===== src/rtl/usb_pkg.sv =====
// Shared definitions for the USB device-mode transmit sequencer:
// received PID codes, transmit commands and sequencer states.
package usb_pkg;

    localparam logic [2:0] PidNone  = 3'd0;
    localparam logic [2:0] PidOut   = 3'd1;
    localparam logic [2:0] PidIn    = 3'd2;
    localparam logic [2:0] PidData0 = 3'd3;
    localparam logic [2:0] PidData1 = 3'd4;
    localparam logic [2:0] PidAck   = 3'd5;
    localparam logic [2:0] PidNak   = 3'd6;

    typedef enum logic [1:0] {
        TxNone = 2'b00,
        TxData = 2'b01,
        TxAck  = 2'b10,
        TxNak  = 2'b11
    } tx_cmd_t;

    typedef logic [2:0] seq_state_t;

    localparam seq_state_t StIdle     = 3'd0;
    localparam seq_state_t StOutWait  = 3'd1;
    localparam seq_state_t StTurn     = 3'd2;
    localparam seq_state_t StIssue    = 3'd3;
    localparam seq_state_t StTxActive = 3'd4;
    localparam seq_state_t StAckWait  = 3'd5;

    function automatic logic is_data_pid(input logic [2:0] pid);
        return (pid == PidData0) || (pid == PidData1);
    endfunction

endpackage


===== src/rtl/seq_timer.sv =====
// Clearable up-counter that flags the last cycle before a programmable limit.
module seq_timer #(
    parameter int unsigned Width = 8
) (
    input  logic             clk,
    input  logic             rst,
    input  logic             clear,
    input  logic             enable,
    input  logic [Width-1:0] limit,
    output logic             expired
);

    logic [Width-1:0] count_q;

    always_ff @(posedge clk) begin
        if (rst || clear) begin
            count_q <= '0;
        end else if (enable) begin
            count_q <= count_q + 1'b1;
        end
    end

    assign expired = enable && (count_q == limit - 1'b1);

endmodule


===== src/rtl/usb_tx_sequencer.sv =====
// Device-mode endpoint sequencer: decodes tokens/handshakes, tracks DATA toggles and
// issues DATA/ACK/NAK commands to the tx engine after a fixed bus turnaround.
module usb_tx_sequencer
    import usb_pkg::*;
#(
    parameter int unsigned TURNAROUND   = 16,
    parameter int unsigned RESP_TIMEOUT = 144
) (
    input  logic       clk,
    input  logic       rst,
    input  logic       rx_data_ready,
    input  logic [2:0] rx_packet,
    input  logic       rx_error,
    input  logic       tx_data_armed,
    input  logic [6:0] tx_byte_count,
    input  logic [6:0] buffer_occupancy,
    input  logic       tx_transfer_active,
    input  logic       tx_error,
    input  logic       clear_toggles,
    output logic [1:0] tx_packet,
    output logic       tx_pid_toggle,
    output logic       tx_done,
    output logic       flush,
    output logic       timeout,
    output logic       seq_busy
);

    localparam int unsigned MaxLimit = (TURNAROUND > RESP_TIMEOUT) ? TURNAROUND : RESP_TIMEOUT;
    localparam int unsigned TimerW   = $clog2(MaxLimit + 1);

    seq_state_t state_q, state_d;
    tx_cmd_t    resp_q, resp_d;
    tx_cmd_t    cmd_q, cmd_d;
    logic       seen_active_q, seen_active_d;
    logic       tx_tog_q, tx_tog_d;
    logic       rx_tog_q, rx_tog_d;
    logic       pid_tog_q, pid_tog_d;
    logic       done_q, done_d;
    logic       flush_q, flush_d;
    logic       timeout_q, timeout_d;

    logic              timer_en;
    logic              timer_expired;
    logic [TimerW-1:0] timer_limit;

    assign timer_en    = (state_q == StOutWait) || (state_q == StTurn) || (state_q == StAckWait);
    assign timer_limit = (state_q == StTurn) ? TimerW'(TURNAROUND) : TimerW'(RESP_TIMEOUT);

    // Any state change restarts the count, so every timed state begins at zero.
    seq_timer #(
        .Width (TimerW)
    ) u_timer (
        .clk     (clk),
        .rst     (rst),
        .clear   (state_d != state_q),
        .enable  (timer_en),
        .limit   (timer_limit),
        .expired (timer_expired)
    );

    always_comb begin
        state_d       = state_q;
        resp_d        = resp_q;
        seen_active_d = seen_active_q;
        tx_tog_d      = tx_tog_q;
        rx_tog_d      = rx_tog_q;
        cmd_d         = TxNone;
        pid_tog_d     = 1'b0;
        done_d        = 1'b0;
        flush_d       = 1'b0;
        timeout_d     = 1'b0;

        case (state_q)
            StIdle: begin
                if (rx_data_ready && !rx_error) begin
                    if (rx_packet == PidIn) begin
                        resp_d  = (tx_data_armed && (buffer_occupancy >= tx_byte_count)) ?
                                  TxData : TxNak;
                        state_d = StTurn;
                    end else if (rx_packet == PidOut) begin
                        state_d = StOutWait;
                    end
                end
            end
            StOutWait: begin
                if (rx_data_ready) begin
                    if (is_data_pid(rx_packet)) begin
                        if (rx_error) begin
                            flush_d = 1'b1;
                            state_d = StIdle;
                        end else begin
                            resp_d  = TxAck;
                            state_d = StTurn;
                            // A PID that does not match the expected toggle is a host retry.
                            if ((rx_packet == PidData1) == rx_tog_q) begin
                                rx_tog_d = ~rx_tog_q;
                            end else begin
                                flush_d = 1'b1;
                            end
                        end
                    end else begin
                        timeout_d = 1'b1;
                        state_d   = StIdle;
                    end
                end else if (timer_expired) begin
                    timeout_d = 1'b1;
                    state_d   = StIdle;
                end
            end
            StTurn: begin
                if (timer_expired) begin
                    state_d = StIssue;
                end
            end
            StIssue: begin
                cmd_d         = resp_q;
                pid_tog_d     = (resp_q == TxData) && tx_tog_q;
                seen_active_d = 1'b0;
                state_d       = StTxActive;
            end
            StTxActive: begin
                if (tx_error) begin
                    state_d = StIdle;
                end else if (tx_transfer_active) begin
                    seen_active_d = 1'b1;
                end else if (seen_active_q) begin
                    state_d = (resp_q == TxData) ? StAckWait : StIdle;
                end
            end
            StAckWait: begin
                if (rx_data_ready) begin
                    if ((rx_packet == PidAck) && !rx_error) begin
                        tx_tog_d = ~tx_tog_q;
                        done_d   = 1'b1;
                    end else begin
                        timeout_d = 1'b1;
                    end
                    state_d = StIdle;
                end else if (timer_expired) begin
                    timeout_d = 1'b1;
                    state_d   = StIdle;
                end
            end
            default: state_d = StIdle;
        endcase

        if (clear_toggles) begin
            tx_tog_d = 1'b0;
            rx_tog_d = 1'b0;
        end
    end

    always_ff @(posedge clk) begin
        if (rst) begin
            state_q       <= StIdle;
            resp_q        <= TxNone;
            cmd_q         <= TxNone;
            seen_active_q <= 1'b0;
            tx_tog_q      <= 1'b0;
            rx_tog_q      <= 1'b0;
            pid_tog_q     <= 1'b0;
            done_q        <= 1'b0;
            flush_q       <= 1'b0;
            timeout_q     <= 1'b0;
        end else begin
            state_q       <= state_d;
            resp_q        <= resp_d;
            cmd_q         <= cmd_d;
            seen_active_q <= seen_active_d;
            tx_tog_q      <= tx_tog_d;
            rx_tog_q      <= rx_tog_d;
            pid_tog_q     <= pid_tog_d;
            done_q        <= done_d;
            flush_q       <= flush_d;
            timeout_q     <= timeout_d;
        end
    end

    assign tx_packet     = cmd_q;
    assign tx_pid_toggle = pid_tog_q;
    assign tx_done       = done_q;
    assign flush         = flush_q;
    assign timeout       = timeout_q;
    assign seq_busy      = (state_q != StIdle);

endmodule


===== config.mk =====
export PLATFORM = ihp-sg13g2
export DESIGN_NAME = usb_tx_sequencer
export DESIGN_NICKNAME = d
export VERILOG_FILES = /design/src/rtl/usb_pkg.sv /design/src/rtl/seq_timer.sv /design/src/rtl/usb_tx_sequencer.sv
export SDC_FILE = /design/constraint.sdc
export NUM_CORES = 1
export LEC_CHECK = 0
export ABC_AREA = 1
export BUFFER_PORTS_ARGS = -buffer_cell sg13g2_buf_4
export CORE_UTILIZATION = 50
export CTS_CLUSTER_DIAMETER = 30
export CTS_CLUSTER_SIZE = 6
export DETAILED_ROUTE_END_ITERATION = 16
export PLACE_DENSITY_LB_ADDON = 0.08
export SLEW_MARGIN = 20
export SYNTH_ARGS = -nofsm -noshare
export SYNTH_HDL_FRONTEND = slang
export SYNTH_SLANG_ARGS = --single-unit
export TNS_END_PERCENT = 5

===== constraint.sdc =====
create_clock -name clk -period 1.4 [get_ports clk]
set_input_delay 0.14 -clock clk [delete_from_list [all_inputs] [get_ports clk]]
set_output_delay 0.14 -clock clk [all_outputs]
set_load 0.05 [all_outputs]

* Yosys cells after proc, flatten, opt, wreduce, memory -nomap -nowiden
Cells that the tools add are included. Widths: inputs -> output; s select.
Storage, ports and cells: bits in latches 0, memories 0, logic and storage cells 99, input bits 25, bits in writable memories 0, register bits after elaboration 22, memory bits (read-only) 0
Cells by class: muxes and demuxes 34, bitwise gates (word level) 8, magnitude comparators 1, equality and inequality tests 21, $mul 0, reductions and logical operators 22, $add $sub $neg 2, divide/modulo/power cells 0, shifts and indexed selects 0
Operators with widths (number):
- $mux 3 | 12
- $pmux 3 s6 | 1
- $mux 2 | 7
- $eq 3x2->1 const B | 4
- $eq 3x3->1 const B | 4
- $ne 2x2->1 const B | 6
- $mux 1 | 10
- $add 8x1->8 const B | 1
- $eq 8x8->1 | 1
- $mux 8 | 1
- $not 1->1 | 8
- $sub 8x1->8 const B | 1
- $ge 7x7->1 | 1
- $eq 3x1->1 const B | 2
- $reduce_and 3->1 | 2
- $reduce_and 6->1 | 1
- $logic_and 1x1->1 | 5
- $reduce_and 5->1 | 1
- $logic_or 1x1->1 | 4
- $pmux 1 s2 | 2
- $pmux 2 s2 | 1
- $reduce_bool 2->1 | 2
- $reduce_or 2->1 | 2
- $reduce_or 4->1 | 1
- 8 further kinds | 8

* Depth between registers and ports, before layout
Gate-level depths: netlist of the first run.
word-level depth 10, depth in mapped cells 11

* Modules after synthesis
From an unflattened synthesis of the first run, not the netlist that was laid out.
Second synthesis, totals: cell total of the unflattened synthesis 224, area, all modules 2750.5 um2
Modules (own cells, without submodules):
- usb_tx_sequencer | area an instance 1654.6 um2, cells each 133, sequential area each 685.8 um2, times used 1
- seq_timer | area an instance 1095.9 um2, cells each 91, sequential area each 391.9 um2, times used 1

* Worst setup path before layout of the first run
Ideal clock, no wire load.
path type register -> register, start register state_q[2], end register u_timer.count_q[0], setup time 0.130 ns, period minus slack after synthesis 1.219 ns, setup slack 0.181 ns, data required time 1.270 ns, data arrival time 1.089 ns, stages on the path, launching flop included 8, cell sequence dfrbpq_1 > nor2_2 > nand2_1 > nor4_1 > inv_1 > nand3_1 > buf_4 > nor3_1
Between the ends: word-level cells in the longest chain between the ends 10, elaborated cells on any way between the ends 25, classes of those cells add/sub: 1; eq/ne: 7; mux: 12; reduce/logical: 5
Ends and longest elaborated chain:
- start: declaration | line usb_tx_sequencer.sv:31 | seq_state_t state_q, state_d;
- start signal: assignment | line usb_tx_sequencer.sv:155 | state_q <= StIdle;
- start signal: assignment | line usb_tx_sequencer.sv:166 | state_q <= state_d;
- $eq 3x2->1 | line usb_tx_sequencer.sv:46, usb_tx_sequencer.sv:47, usb_tx_sequencer.sv:73
- $mux 8 | line usb_tx_sequencer.sv:47 | assign timer_limit = (state_q == StTurn) ? TimerW'(TURNAROUND) : TimerW'(RESP_TIMEOUT);
- $sub 8x1->8 | line seq_timer.sv:23 | assign expired = enable && (count_q == limit - 1'b1);
- $eq 8x8->1 | line seq_timer.sv:23
- $logic_and 1x1->1 | line seq_timer.sv:23
- $mux 3 | line usb_tx_sequencer.sv:105, usb_tx_sequencer.sv:139
- $mux 3, on equally long branches | line usb_tx_sequencer.sv:131, usb_tx_sequencer.sv:86
- $pmux 3 s6 | line usb_tx_sequencer.sv:73 | case (state_q)
- $ne 3x3->1 | line usb_tx_sequencer.sv:55 | .clear (state_d != state_q),
- $logic_or 1x1->1 | line seq_timer.sv:16 | if (rst || clear) begin
- end signal: assignment | line seq_timer.sv:19 | count_q <= count_q + 1'b1;
- end: declaration | line seq_timer.sv:13 | logic [Width-1:0] count_q;
Several ways; a longest one is shown, not always the timed one. A chain may end at the register's enable or synchronous reset.

* Worst setup path after layout of the first run
start register state_q[0], end register u_timer.count_q[1]
Same word-level chain as after synthesis.

==> results of run 1 <==
[synthesized netlist by cell type]
master / count / share of area
or2_1: 1 / 0.0037
nor2_1: 22 / 0.066
nand2_2: 4 / 0.018
buf_4: 1 / 0.0060
xor2_1: 1 / 0.0060
inv_1: 30 / 0.067
xnor2_1: 7 / 0.042
nor3_1: 13 / 0.048
nor3_2: 2 / 0.013
nand2b_1: 5 / 0.019
tiehi: 1 / 0.0030
dfrbpq_1: 22 / 0.44
nand3b_1: 2 / 0.010
nor2_2: 3 / 0.013
nor2b_1: 4 / 0.015
nand3_1: 13 / 0.048
o21ai_1: 4 / 0.015
nand2_1: 20 / 0.060
nor4_2: 1 / 0.0089
nor4_1: 3 / 0.013
inv_2: 1 / 0.0030
a22oi_1: 5 / 0.022
and2_1: 1 / 0.0037
a21oi_1: 14 / 0.052
[registers in the layout, summed over array words and instances, names as in the netlist]
register / count
flush: 1
timeout: 1
rx_tog_q: 1
u_timer.count_q: 8
tx_tog_q: 1
seen_active_q: 1
tx_pid_toggle: 1
state_q: 3
tx_done: 1
resp_q: 2
tx_packet: 2
[layout make-up]
type / instances / area (um2)
repair buffers: 33 / 483
clock buffers: 5 / 45.4
fillers: 253 / 1580
tie cells: 22 / 160
inverters: 31 / 171
flip-flops and latches: 22 / 1080
multi-input cells: 125 / 1170
clock inverters: 2 / 10.9
[per-layer routing]
| layer | share of wire | up-vias | global-route usage |
|---|---|---|---|
| Metal3 | 0.37 | 52 | 0.0885 |
| Metal5 | 0 | - | 0 |
| Metal1 | - | 694 | - |
| Metal4 | 0.061 | 0 | 0 |
| Metal2 | 0.57 | 563 | 0.173 |
[placed cells by master (no fill, tap or decap), types with 6 or more instances in the layout]
cell type | synthesis | routed
a21oi_1 | 14 | 14
buf_2 | 0 | 6
buf_4 | 1 | 31
dfrbpq_1 | 22 | 20
inv_1 | 30 | 32
nand2_1 | 20 | 20
nand3_1 | 13 | 13
nor2_1 | 22 | 22
nor3_1 | 13 | 12
tiehi | 1 | 22
xnor2_1 | 7 | 7
[logic make-up after synthesis]
logic type                after synthesis  share of synthesized area
other                                   1                    0.00298
buffers and inverters                  32                     0.0761
AOI/OAI and AO/OA                      23                     0.0894
DFF                                    22                      0.443
xor gates and xnor gates                8                     0.0477
and+or+nand+nor                        94                      0.341
[power by group]
group | switching (mW) | internal, mW
clock | 0.129 | 0.0757
combinational | 0.0486 | 0.0496
sequential | 0.00260 | 0.847
total | 0.180 | 0.973
[what timing repair did]
item                       4_1_cts  5_1_grt
resized for setup                0        4
setup buffers                    0        1
setup endpoints to repair        0        8
[metrics by stage]
stage / cell area [um2] / hold slack (ns)
after floorplan: 2590 / 0.193
after global placement: 3030 / 0.272
after detailed placement: 3030 / 0.280
after CTS: 3080 / 0.103
after global routing: 3120 / 0.0813
final: 3120 / 0.108
[final timing paths]
check	from	to	slack, ns	depth (start not counted)
max	state_q[0]	u_timer.count_q[1]	0.1	10
min reg2reg	resp_q[1]	tx_pid_toggle	0.30	1
max reg2reg	state_q[0]	u_timer.count_q[1]	0.1	10
min	rst	state_q[2]	0.11	2
==> metrics.csv, run 1 <==
metric,value,unit
cp_top_family,simple AND/OR/NAND/NOR gates,
area_delta_synth_final,28.3,%
dp_slack,0.0862,ns
wl_metal4,280,um
maxSlewViolCount,0,
cts_buffers,5,
fp.dieArea,0.0110,mm2
min_period,1.30,ns
die-height,105,um
wl,4.58,mm
setup_ws,0.0997,ns
max_freq,769,MHz
required,1.46,ns
synth-seq-cells,22,
grt_pass1_wl,7.58,mm
htree_levels,2,
vdd_drop_max,3020,uV
grt_max_degree,9,
tightestPinTransition,0.230,ns
start_util,0.517,
period_share,0.929,
leakage,114,nW
dpl.hpwl,3.79,mm
worstHoldPathType,input pin to flop,
worst-path-buf-inv,1,
synth_cells,180,
path_cells,"nor2_2, nand2_2, nand2_2, nand3_1, nand2_1, nand2_1, nand2_2, nand3_1, buf_2, nor3_1",
clk_latency,0.19,ns
slowest_stage,dfrbpq_1,
clkSinkCount,22,
grt_remaining_overflow,0,
slowest_delay,0.24,ns
final_core_util,0.664,
total_power,1.15,mW
instances_no_fill,240,
grt_pass1_vias,1315,
drv_cap,0,
rows,18,
ys_seq_area_frac,0.443,
wl_metal3,1.68,mm
fin_nets,265,
drt_iter0_markers,104,
vias,1309,
die_w,105,um
fin_setup_tns,0,ns
drv_fanout,0,
crit_top_cell,nand2_2,
pwr_density_cell,369,mW/mm2
synth_cell_types,24,
wl_metal2,2.62,mm
antenna_found_initial,0,
avgSynthCellArea,13.5,um2
syn_area,0.00243,mm2
cts_root_buf,buf_2,
postRouteAntennaNets,0,
arrival,1.36,ns
drc_errors,0,
clk_pin_slew,0.07,ns
numPortBuffers,31,
fin_worst_skew,0.00592,ns
status,"complete, no violations",
cp-end-kind,flop,
drive_above_1_share,0.217,
diodes,0,
yosysWarnings,1,
io_pins,32,
cts_tree,done,
grt_use_total,0.0626,
clockBufferDepth,2,
n_tap_cell,0,
ctsHoldBuffers,0,
core_region_area,0.00470,mm2
slew_headroom,0.908,
hold_viol,0,
wl_per_cell,19.1,um
critPathMaxFanout,8,
vias_per_cell,5.45,
numPlacedInstances,232,
dr.pass1.iters,4,
final-setup-viol-count,0,
globalplace.congestion,0.516,
start_kind,flop,
path_class,flop to flop,
No activity file was read; power rests on OpenSTA's default activity.
==> run 2: changes to the inputs <==
--- a/config.mk
+++ b/config.mk
@@ -5,7 +5,6 @@
 export SDC_FILE = /design/constraint.sdc
 export NUM_CORES = 1
 export LEC_CHECK = 0
-export ABC_AREA = 1
 export BUFFER_PORTS_ARGS = -buffer_cell sg13g2_buf_4
 export CORE_UTILIZATION = 50
 export CTS_CLUSTER_DIAMETER = 30
==> run 2 against run 1 <==
Effect of this change: worst hold slack worse by 0.025 ns; global-route usage is 0.39 points lower; final cell count is 7.1% lower; total power is 7.7% higher; die area is 4.0% higher; design area is 1.3% higher; setup slack better by 0.040 ns; clock power is 32% higher; largest cell class unchanged; highest routed layer unchanged.
==> metrics.csv, run 2 <==
metric,value,unit,change
status,"complete, no violations",,
n_tap_cell,0,,unchanged
grt_pass1_wl,7.37,mm,-2.8%
yosysWarnings,1,,unchanged
leakage,123,nW,+8.3%
slowest_stage,or4_1,,
drt_iter0_markers,61,,-41%
numPortBuffers,31,,unchanged
total_power,1.24,mW,+7.7%
htree_levels,2,,unchanged
reg2reg_depth,5,,-5
rows,18,,unchanged
synth_cell_types,31,,+29%
top_regs,"u_timer.count_q x8, state_q x3",,
worst-path-buf-inv,0,,-1
worstHoldPathType,input pin to flop,,
synth_cells,166,,-7.8%
ff2ff_setup_slack,0.14,ns,+0.04 ns
vdd_drop_max,2770,uV,-8.5%
maxSlewViolCount,0,,unchanged
final_cell_mix,"36 x buf_4, 22 x dfrbpq_1, 22 x tiehi, 13 x nand2b_1",,
wl_metal3,1.97,mm,+17%
fp.dieArea,0.0114,mm2,+4.0%
critPathCapture,u_timer.count_q[6],,
fin_nets,248,,-6.4%
yosys-top-cells-count,"22 x dfrbpq_1, 13 x nand2b_1, 12 x nor2b_1, 11 x a21oi_1",,
path_class,flop to flop,,
yosysTopAreaCell,dfrbpq_1,,
largest_reg_flops,8,,unchanged
tightestPinTransition,0.239,ns,+0.00963 ns
grt_pass1_vias,1262,,-4.0%
syn_area,0.00258,mm2,+6.0%
ctsResizeCount,0,,unchanged
cts_setup_buffers,0,,unchanged
slew_headroom,0.904,,-0.00384
synth_most_common_cell,dfrbpq_1,,
drive_above_1_share,0.215,,-0.00142
vias_per_cell,5.45,,-0.11%
clockBufferDepth,2,,unchanged
drv_cap,0,,unchanged
diodes,0,,unchanged
top_register,u_timer.count_q,,
critPathMaxFanout,8,,unchanged
cts_tree,done,,
cts_root_buf,buf_4,,
avgSynthCellArea,15.5,um2,+15%
fin_worst_skew,0.00268,ns,-0.00323 ns
path_depth,5,,-5
cp-startpoint,u_timer.count_q[1],,
clk_latency,0.19,ns,about the same
dpl.hpwl,3.70,mm,-2.6%
fin_setup_tns,0,ns,unchanged
wl_metal2,2.39,mm,-8.6%
grt_remaining_overflow,0,,unchanged
globalplace.congestion,0.509,,-1.5%
max_freq,793,MHz,+3.2%
synth-seq-cells,22,,unchanged
die_w,107,um,+2.0%
hold_viol,0,,unchanged
final_common_cell,buf_4,,
wl,4.45,mm,-3.0%
synth_top_cells_by_area,"dfrbpq_1 42%, nand2b_1 4.6%, xor2_1 4.5%, nor2_2 4.2%, nor2b_1 4.2%",,
timing.rr.start,u_timer.count_q[1],,
final-setup-viol-count,0,,unchanged
vias,1215,,-7.2%
clk_pin_slew,0.04,ns,-0.03 ns
synth_top_area_share,0.418,,-0.0252
die-height,107,um,+2.0%
antenna_found_initial,0,,unchanged
cp-end-kind,flop,,
slowest_delay,0.28,ns,+0.04 ns
start_kind,flop,,
cts_buffers,5,,unchanged
rsz0062_at_grt,no,,
timing.rr.end,u_timer.count_q[6],,
drv_fanout,0,,unchanged
clkSinkCount,22,,unchanged
path_cells,"and4_1, nand3_1, a221oi_1, or4_1, nor2_2",,
wl_metal4,84,um,-70%
arrival,1.33,ns,-0.03 ns
grt_use_total,0.0587,,-0.00393
grt_max_degree,9,,unchanged
start_util,0.530,,+0.0128
required,1.47,ns,about the same
io_pins,32,,unchanged
period_share,0.900,,-0.0284
wl_per_cell,19.9,um,+4.4%
min_period,1.26,ns,-0.0397 ns
core_region_area,0.00487,mm2,+3.5%
area_delta_synth_final,22.6,%,
final_core_util,0.650,,-0.0137
postRouteAntennaNets,0,,unchanged
drc_errors,0,,unchanged
dr.pass1.iters,4,,unchanged
ys_seq_area_frac,0.418,,-0.0252
cp_top_family,simple AND/OR/NAND/NOR gates,,
pwr_density_cell,392,mW/mm2,+6.3%
ctsHoldBuffers,0,,unchanged
hold_ws,0.0829,ns,-0.0249 ns
ys.flop_type,dfrbpq_1,,
==> run 2: changes by cell type after synthesis, sizes merged, moves of 8 or more <==
cell	previous run	this run
inv	31	10
nand2	24	9
nand2b	5	14
nor2	25	17
nor2b	4	12
==> run 2: worst min path at each step <==
| stage | depth (start not counted) | startpoint | endpoint | slack, ns |
|---|---|---|---|---|
| global route | 2 | clear_toggles | tx_tog_q | 0.08 |
| CTS | 2 | clear_toggles | tx_tog_q | 0.08 |
| finish | 2 | clear_toggles | tx_tog_q | 0.08 |
| global placement | 2 | seen_active_q | seen_active_q | 0.27 |
| floorplan | 1 | clear_toggles | tx_tog_q | 0.20 |
| detailed placement | 2 | clear_toggles | tx_tog_q | 0.28 |
==> run 2: cell type report <==
cell class	count	area, um2
Fill cell	250	1700
Multi-Input combinational cell	127	1310
Sequential cell	22	1080
Timing Repair Buffer	35	479
Tie cell	22	160
Clock buffer	5	72.6
Inverter	10	54.4
Clock inverter	2	10.9
==> run 2: cell families after synthesis <==
family / Yosys count / share of synthesized area
other: 1 / 0.00281
DFF: 22 / 0.418
buffers and inverters: 16 / 0.0724
and+or+nand+nor: 86 / 0.318
xor gates and xnor gates: 11 / 0.0619
muxes: 3 / 0.0211
AOI/OAI and AO/OA: 27 / 0.106
==> run 2: stage by stage <==
stage | cell area, um2 | std cells | worst slack [ns]
6_report | 3160 | 223 | 0.139
5_1_grt | 3160 | 223 | 0.0427
4_1_cts | 3160 | 223 | 0.134
3_5_place_dp | 3080 | 216 | 0.149
3_3_place_gp | 3080 | 216 | 0.198
2_1_floorplan | 2730 | 187 | 0.325
==> run 2: layer usage <==
layer	share of wire	GRT usage
Metal5	0	0
Metal4	0.019	0
Metal3	0.44	0.0919
Metal2	0.54	0.150
==> run 2: worst reg2reg max path, stage delays in order (launching register included) <==
cell and delay [ns]:
dfrbpq_1 0.22, and4_1 0.23, nand3_1 0.16, a221oi_1 0.17, or4_1 0.28, nor2_2 0.08
==> run 2: report_power, final <==
part	switching [mW]	internal [mW]	total [mW]
sequential	0.00274	0.853	0.855
clock	0.135	0.136	0.270
combinational	0.0557	0.0597	0.115
total	0.193	1.05	1.24
==> run 3: changes to the inputs <==
--- a/config.mk
+++ b/config.mk
@@ -14,5 +14,6 @@
 export SLEW_MARGIN = 20
 export SYNTH_ARGS = -nofsm -noshare
 export SYNTH_HDL_FRONTEND = slang
+export SYNTH_HIERARCHICAL = 1
 export SYNTH_SLANG_ARGS = --single-unit
 export TNS_END_PERCENT = 5
==> run 3 against run 2 <==
Effect of this change: the flow now finishes with violations (setup timing); via count rose by 12%; global-route usage rose by 0.85 points; setup slack got worse by 0.52 ns; highest routed layer unchanged; critical endpoint is now u_timer/count_q[1]; sequential cell count did not move; critical path depth rose by 10; register-to-register slack got worse by 0.52 ns; critical path type unchanged.
==> metrics.csv, run 3 <==
metric,value,unit,change
total_power,1.29,mW,+3.5%
area_delta_synth_final,44.2,%,
final-setup-viol-count,10,,+10
seqPwrFrac,0.664,,-0.025
tightestPinTransition,0.190,ns,-0.0493 ns
drc_errors,0,,unchanged
synth_cells,176,,+6.0%
ys.flop_type,dfrbpq_1,,
hold_viol,0,,unchanged
final_common_cell,buf_4,,
start_util,0.534,,+0.00410
vias,1364,,+12%
fin_worst_skew,0.00745,ns,+0.00476 ns
period_share,1.27,,+0.368
fin_setup_tns,-3.07,ns,-3.07 ns
syn_area,0.00260,mm2,+0.77%
multi_input_area,0.00149,mm2,+14%
required,1.47,ns,about the same
grt_use_total,0.0672,,+0.00854
globalplace.congestion,0.499,,-1.9%
die_w,107,um,+0.26%
status,"finished, violations left",,
grt_remaining_overflow,0,,unchanged
final_cell_mix,"38 x buf_4, 26 x buf_1, 26 x tiehi, 24 x tielo, 21 x dfrbpq_1",,
synth_cell_types,30,,-3.2%
postRouteAntennaNets,0,,unchanged
grt_pass1_wl,8.36,mm,+13%
rsz0062_at_grt,yes,,
maxSlewViolCount,0,,unchanged
dr.max_layer_used,Metal4,,
top_regs,"u_timer/count_q x8, state_q x3",,
cp-end-kind,flop,,
antenna_found_initial,0,,unchanged
p_int,1.07,mW,+1.8%
dpl.hpwl,4.11,mm,+11%
fp.dieArea,0.0115,mm2,+0.52%
ys_seq_area_frac,0.415,,-0.00320
p_clk_frac,0.227,,+0.009
die-height,107,um,+0.26%
n_fill_cell,238,,-4.8%
avgSynthCellArea,14.8,um2,-5.0%
worstHoldPathType,input pin to flop,,
drv_cap,0,,unchanged
fin_nets,311,,+25%
clkSinkCount,22,,unchanged
diodes,0,,unchanged
synth_top_area_share,0.415,,-0.00320
vias_per_cell,4.75,,-13%
leakage,86.6,nW,-30%
start_kind,flop,,
failed_checks,setup timing,,
top_register,u_timer/count_q,,
dr.pass1.iters,4,,unchanged
p_sw,218,uW,+13%
cts_buffers,5,,unchanged
swShare,0.169,,+0.0140
io_pins,32,,unchanged
clk_pin_slew,0.05,ns,about the same
clk_latency,0.19,ns,about the same
grt_pass1_vias,1458,,+16%
max_freq,563,MHz,-29%
register_area,0.00108,mm2,+0.17%
core_region_area,0.00487,mm2,unchanged
synth_top_cells_by_area,"dfrbpq_1 41%, nor2b_1 5.9%, nor2_1 5.6%, nand2b_1 4.5%, xnor2_1 4.5%",,
wl_metal3,1.83,mm,-6.8%
wl,4.95,mm,+11%
rows,18,,unchanged
grt_max_degree,8,,-1
yosys-top-cells-count,"22 x dfrbpq_1, 20 x nor2_1, 17 x nor2b_1, 13 x inv_1, 13 x nand2b_1",,
drive_above_1_share,0.220,,+0.00427
slew_headroom,0.924,,+0.0197
path_class,flop to flop,,
largest_reg_flops,8,,unchanged
cts_setup_buffers,0,,unchanged
n_tap_cell,0,,unchanged
combPwrFrac,0.109,,+0.016
drt_iter0_markers,90,,+48%
yosysWarnings,4,,+3
pwr_density_cell,343,mW/mm2,-13%
wl_metal2,3.06,mm,+28%
wl_per_cell,17.3,um,-13%
drv_fanout,0,,unchanged
min_period,1.78,ns,+0.516 ns
synth_most_common_cell,dfrbpq_1,,
cts_root_buf,buf_4,,
critPathMaxFanout,4,,-4
setup_ws,-0.376,ns,-0.516 ns
yosysTopAreaCell,dfrbpq_1,,
cts_tree,done,,
wl_metal4,64,um,-24%
vdd_drop_max,6120,uV,+120%
synth-seq-cells,22,,unchanged
numPortBuffers,31,,unchanged
arrival,1.85,ns,+0.52 ns
htree_levels,2,,unchanged
clockBufferDepth,2,,unchanged
## run 3: path summary, 6_finish.rpt
path                                     from                 end  slack, ns  cells past startpoint
worst max-delay path               state_q[1]  u_timer/count_q[1]      -0.38                     15
worst min-delay path            clear_toggles            tx_tog_q       0.08                      2
worst max register to register     state_q[1]  u_timer/count_q[1]      -0.38                     15
worst min register to register  seen_active_q       seen_active_q       0.29                      2
## run 3: power groups by stage
stage	clock (mW)	combinational [mW]	sequential, mW
2_1_floorplan	0	0.0730	0.866
3_3_place_gp	0	0.132	0.865
3_5_place_dp	0	0.134	0.865
4_1_cts	0.296	0.135	0.853
5_1_grt	0.322	0.155	0.853
6_report	0.292	0.140	0.853
## run 3: final cells by class
| class | count | area share |
|---|---|---|
| Clock buffer | 6 | 0.0213 |
| Sequential cell | 22 | 0.288 |
| Multi-Input combinational cell | 136 | 0.396 |
| Tie cell | 50 | 0.0968 |
| Clock inverter | 2 | 0.00290 |
| Inverter | 13 | 0.0189 |
| Timing Repair Buffer | 58 | 0.176 |
## run 3: metal layers
metal,vias to the layer above,GRT usage
Metal5,-,0
Metal4,0,0
Metal3,18,0.101
Metal2,550,0.177
Metal1,796,-
## run 3: timing repair
item / 4_1_cts / 5_1_grt
hold buffers: 0 / 0
gates cloned: 0 / 0
resized for setup: 1 / 2
setup endpoints to repair: 10 / 11
pin swaps: 1 / 0
## run 3: kinds of logic after synthesis
| kind of cell | Yosys count | share of synthesized area |
|---|---|---|
| simple gates | 95 | 0.354 |
| compound gates | 26 | 0.107 |
| flops | 22 | 0.415 |
| xor+xnor | 15 | 0.0837 |
| buf+inv | 15 | 0.0328 |
| other cells | 3 | 0.00837 |
## run 3: metrics by stage
stage	hold slack (ns)	utilization	std cells	cell area (um2)	setup WS (ns)
finish	0.0784	0.771	287	3750	-0.376
global route	0.0694	0.771	287	3750	-0.554
CTS	0.0772	0.769	287	3740	-0.363
detailed placement	0.273	0.749	279	3640	-0.352
global placement	0.268	0.749	279	3640	-0.175
floorplan	0.198	-	223	3010	-0.217
## run 3: worst max-delay path, stage by stage (launching register included)
cell	delay [ns]
dfrbpq_2	0.20
nor2b_2	0.12
nand2_2	0.07
xnor2_1	0.10
inv_1	0.06
nor3_2	0.08
a221oi_1	0.10
nor4_2	0.16
nor2_2	0.08
a22oi_1	0.09
nand3_1	0.15
nor3_2	0.10
o21ai_1	0.08
or2_1	0.13
buf_4	0.09
nor2_2	0.05
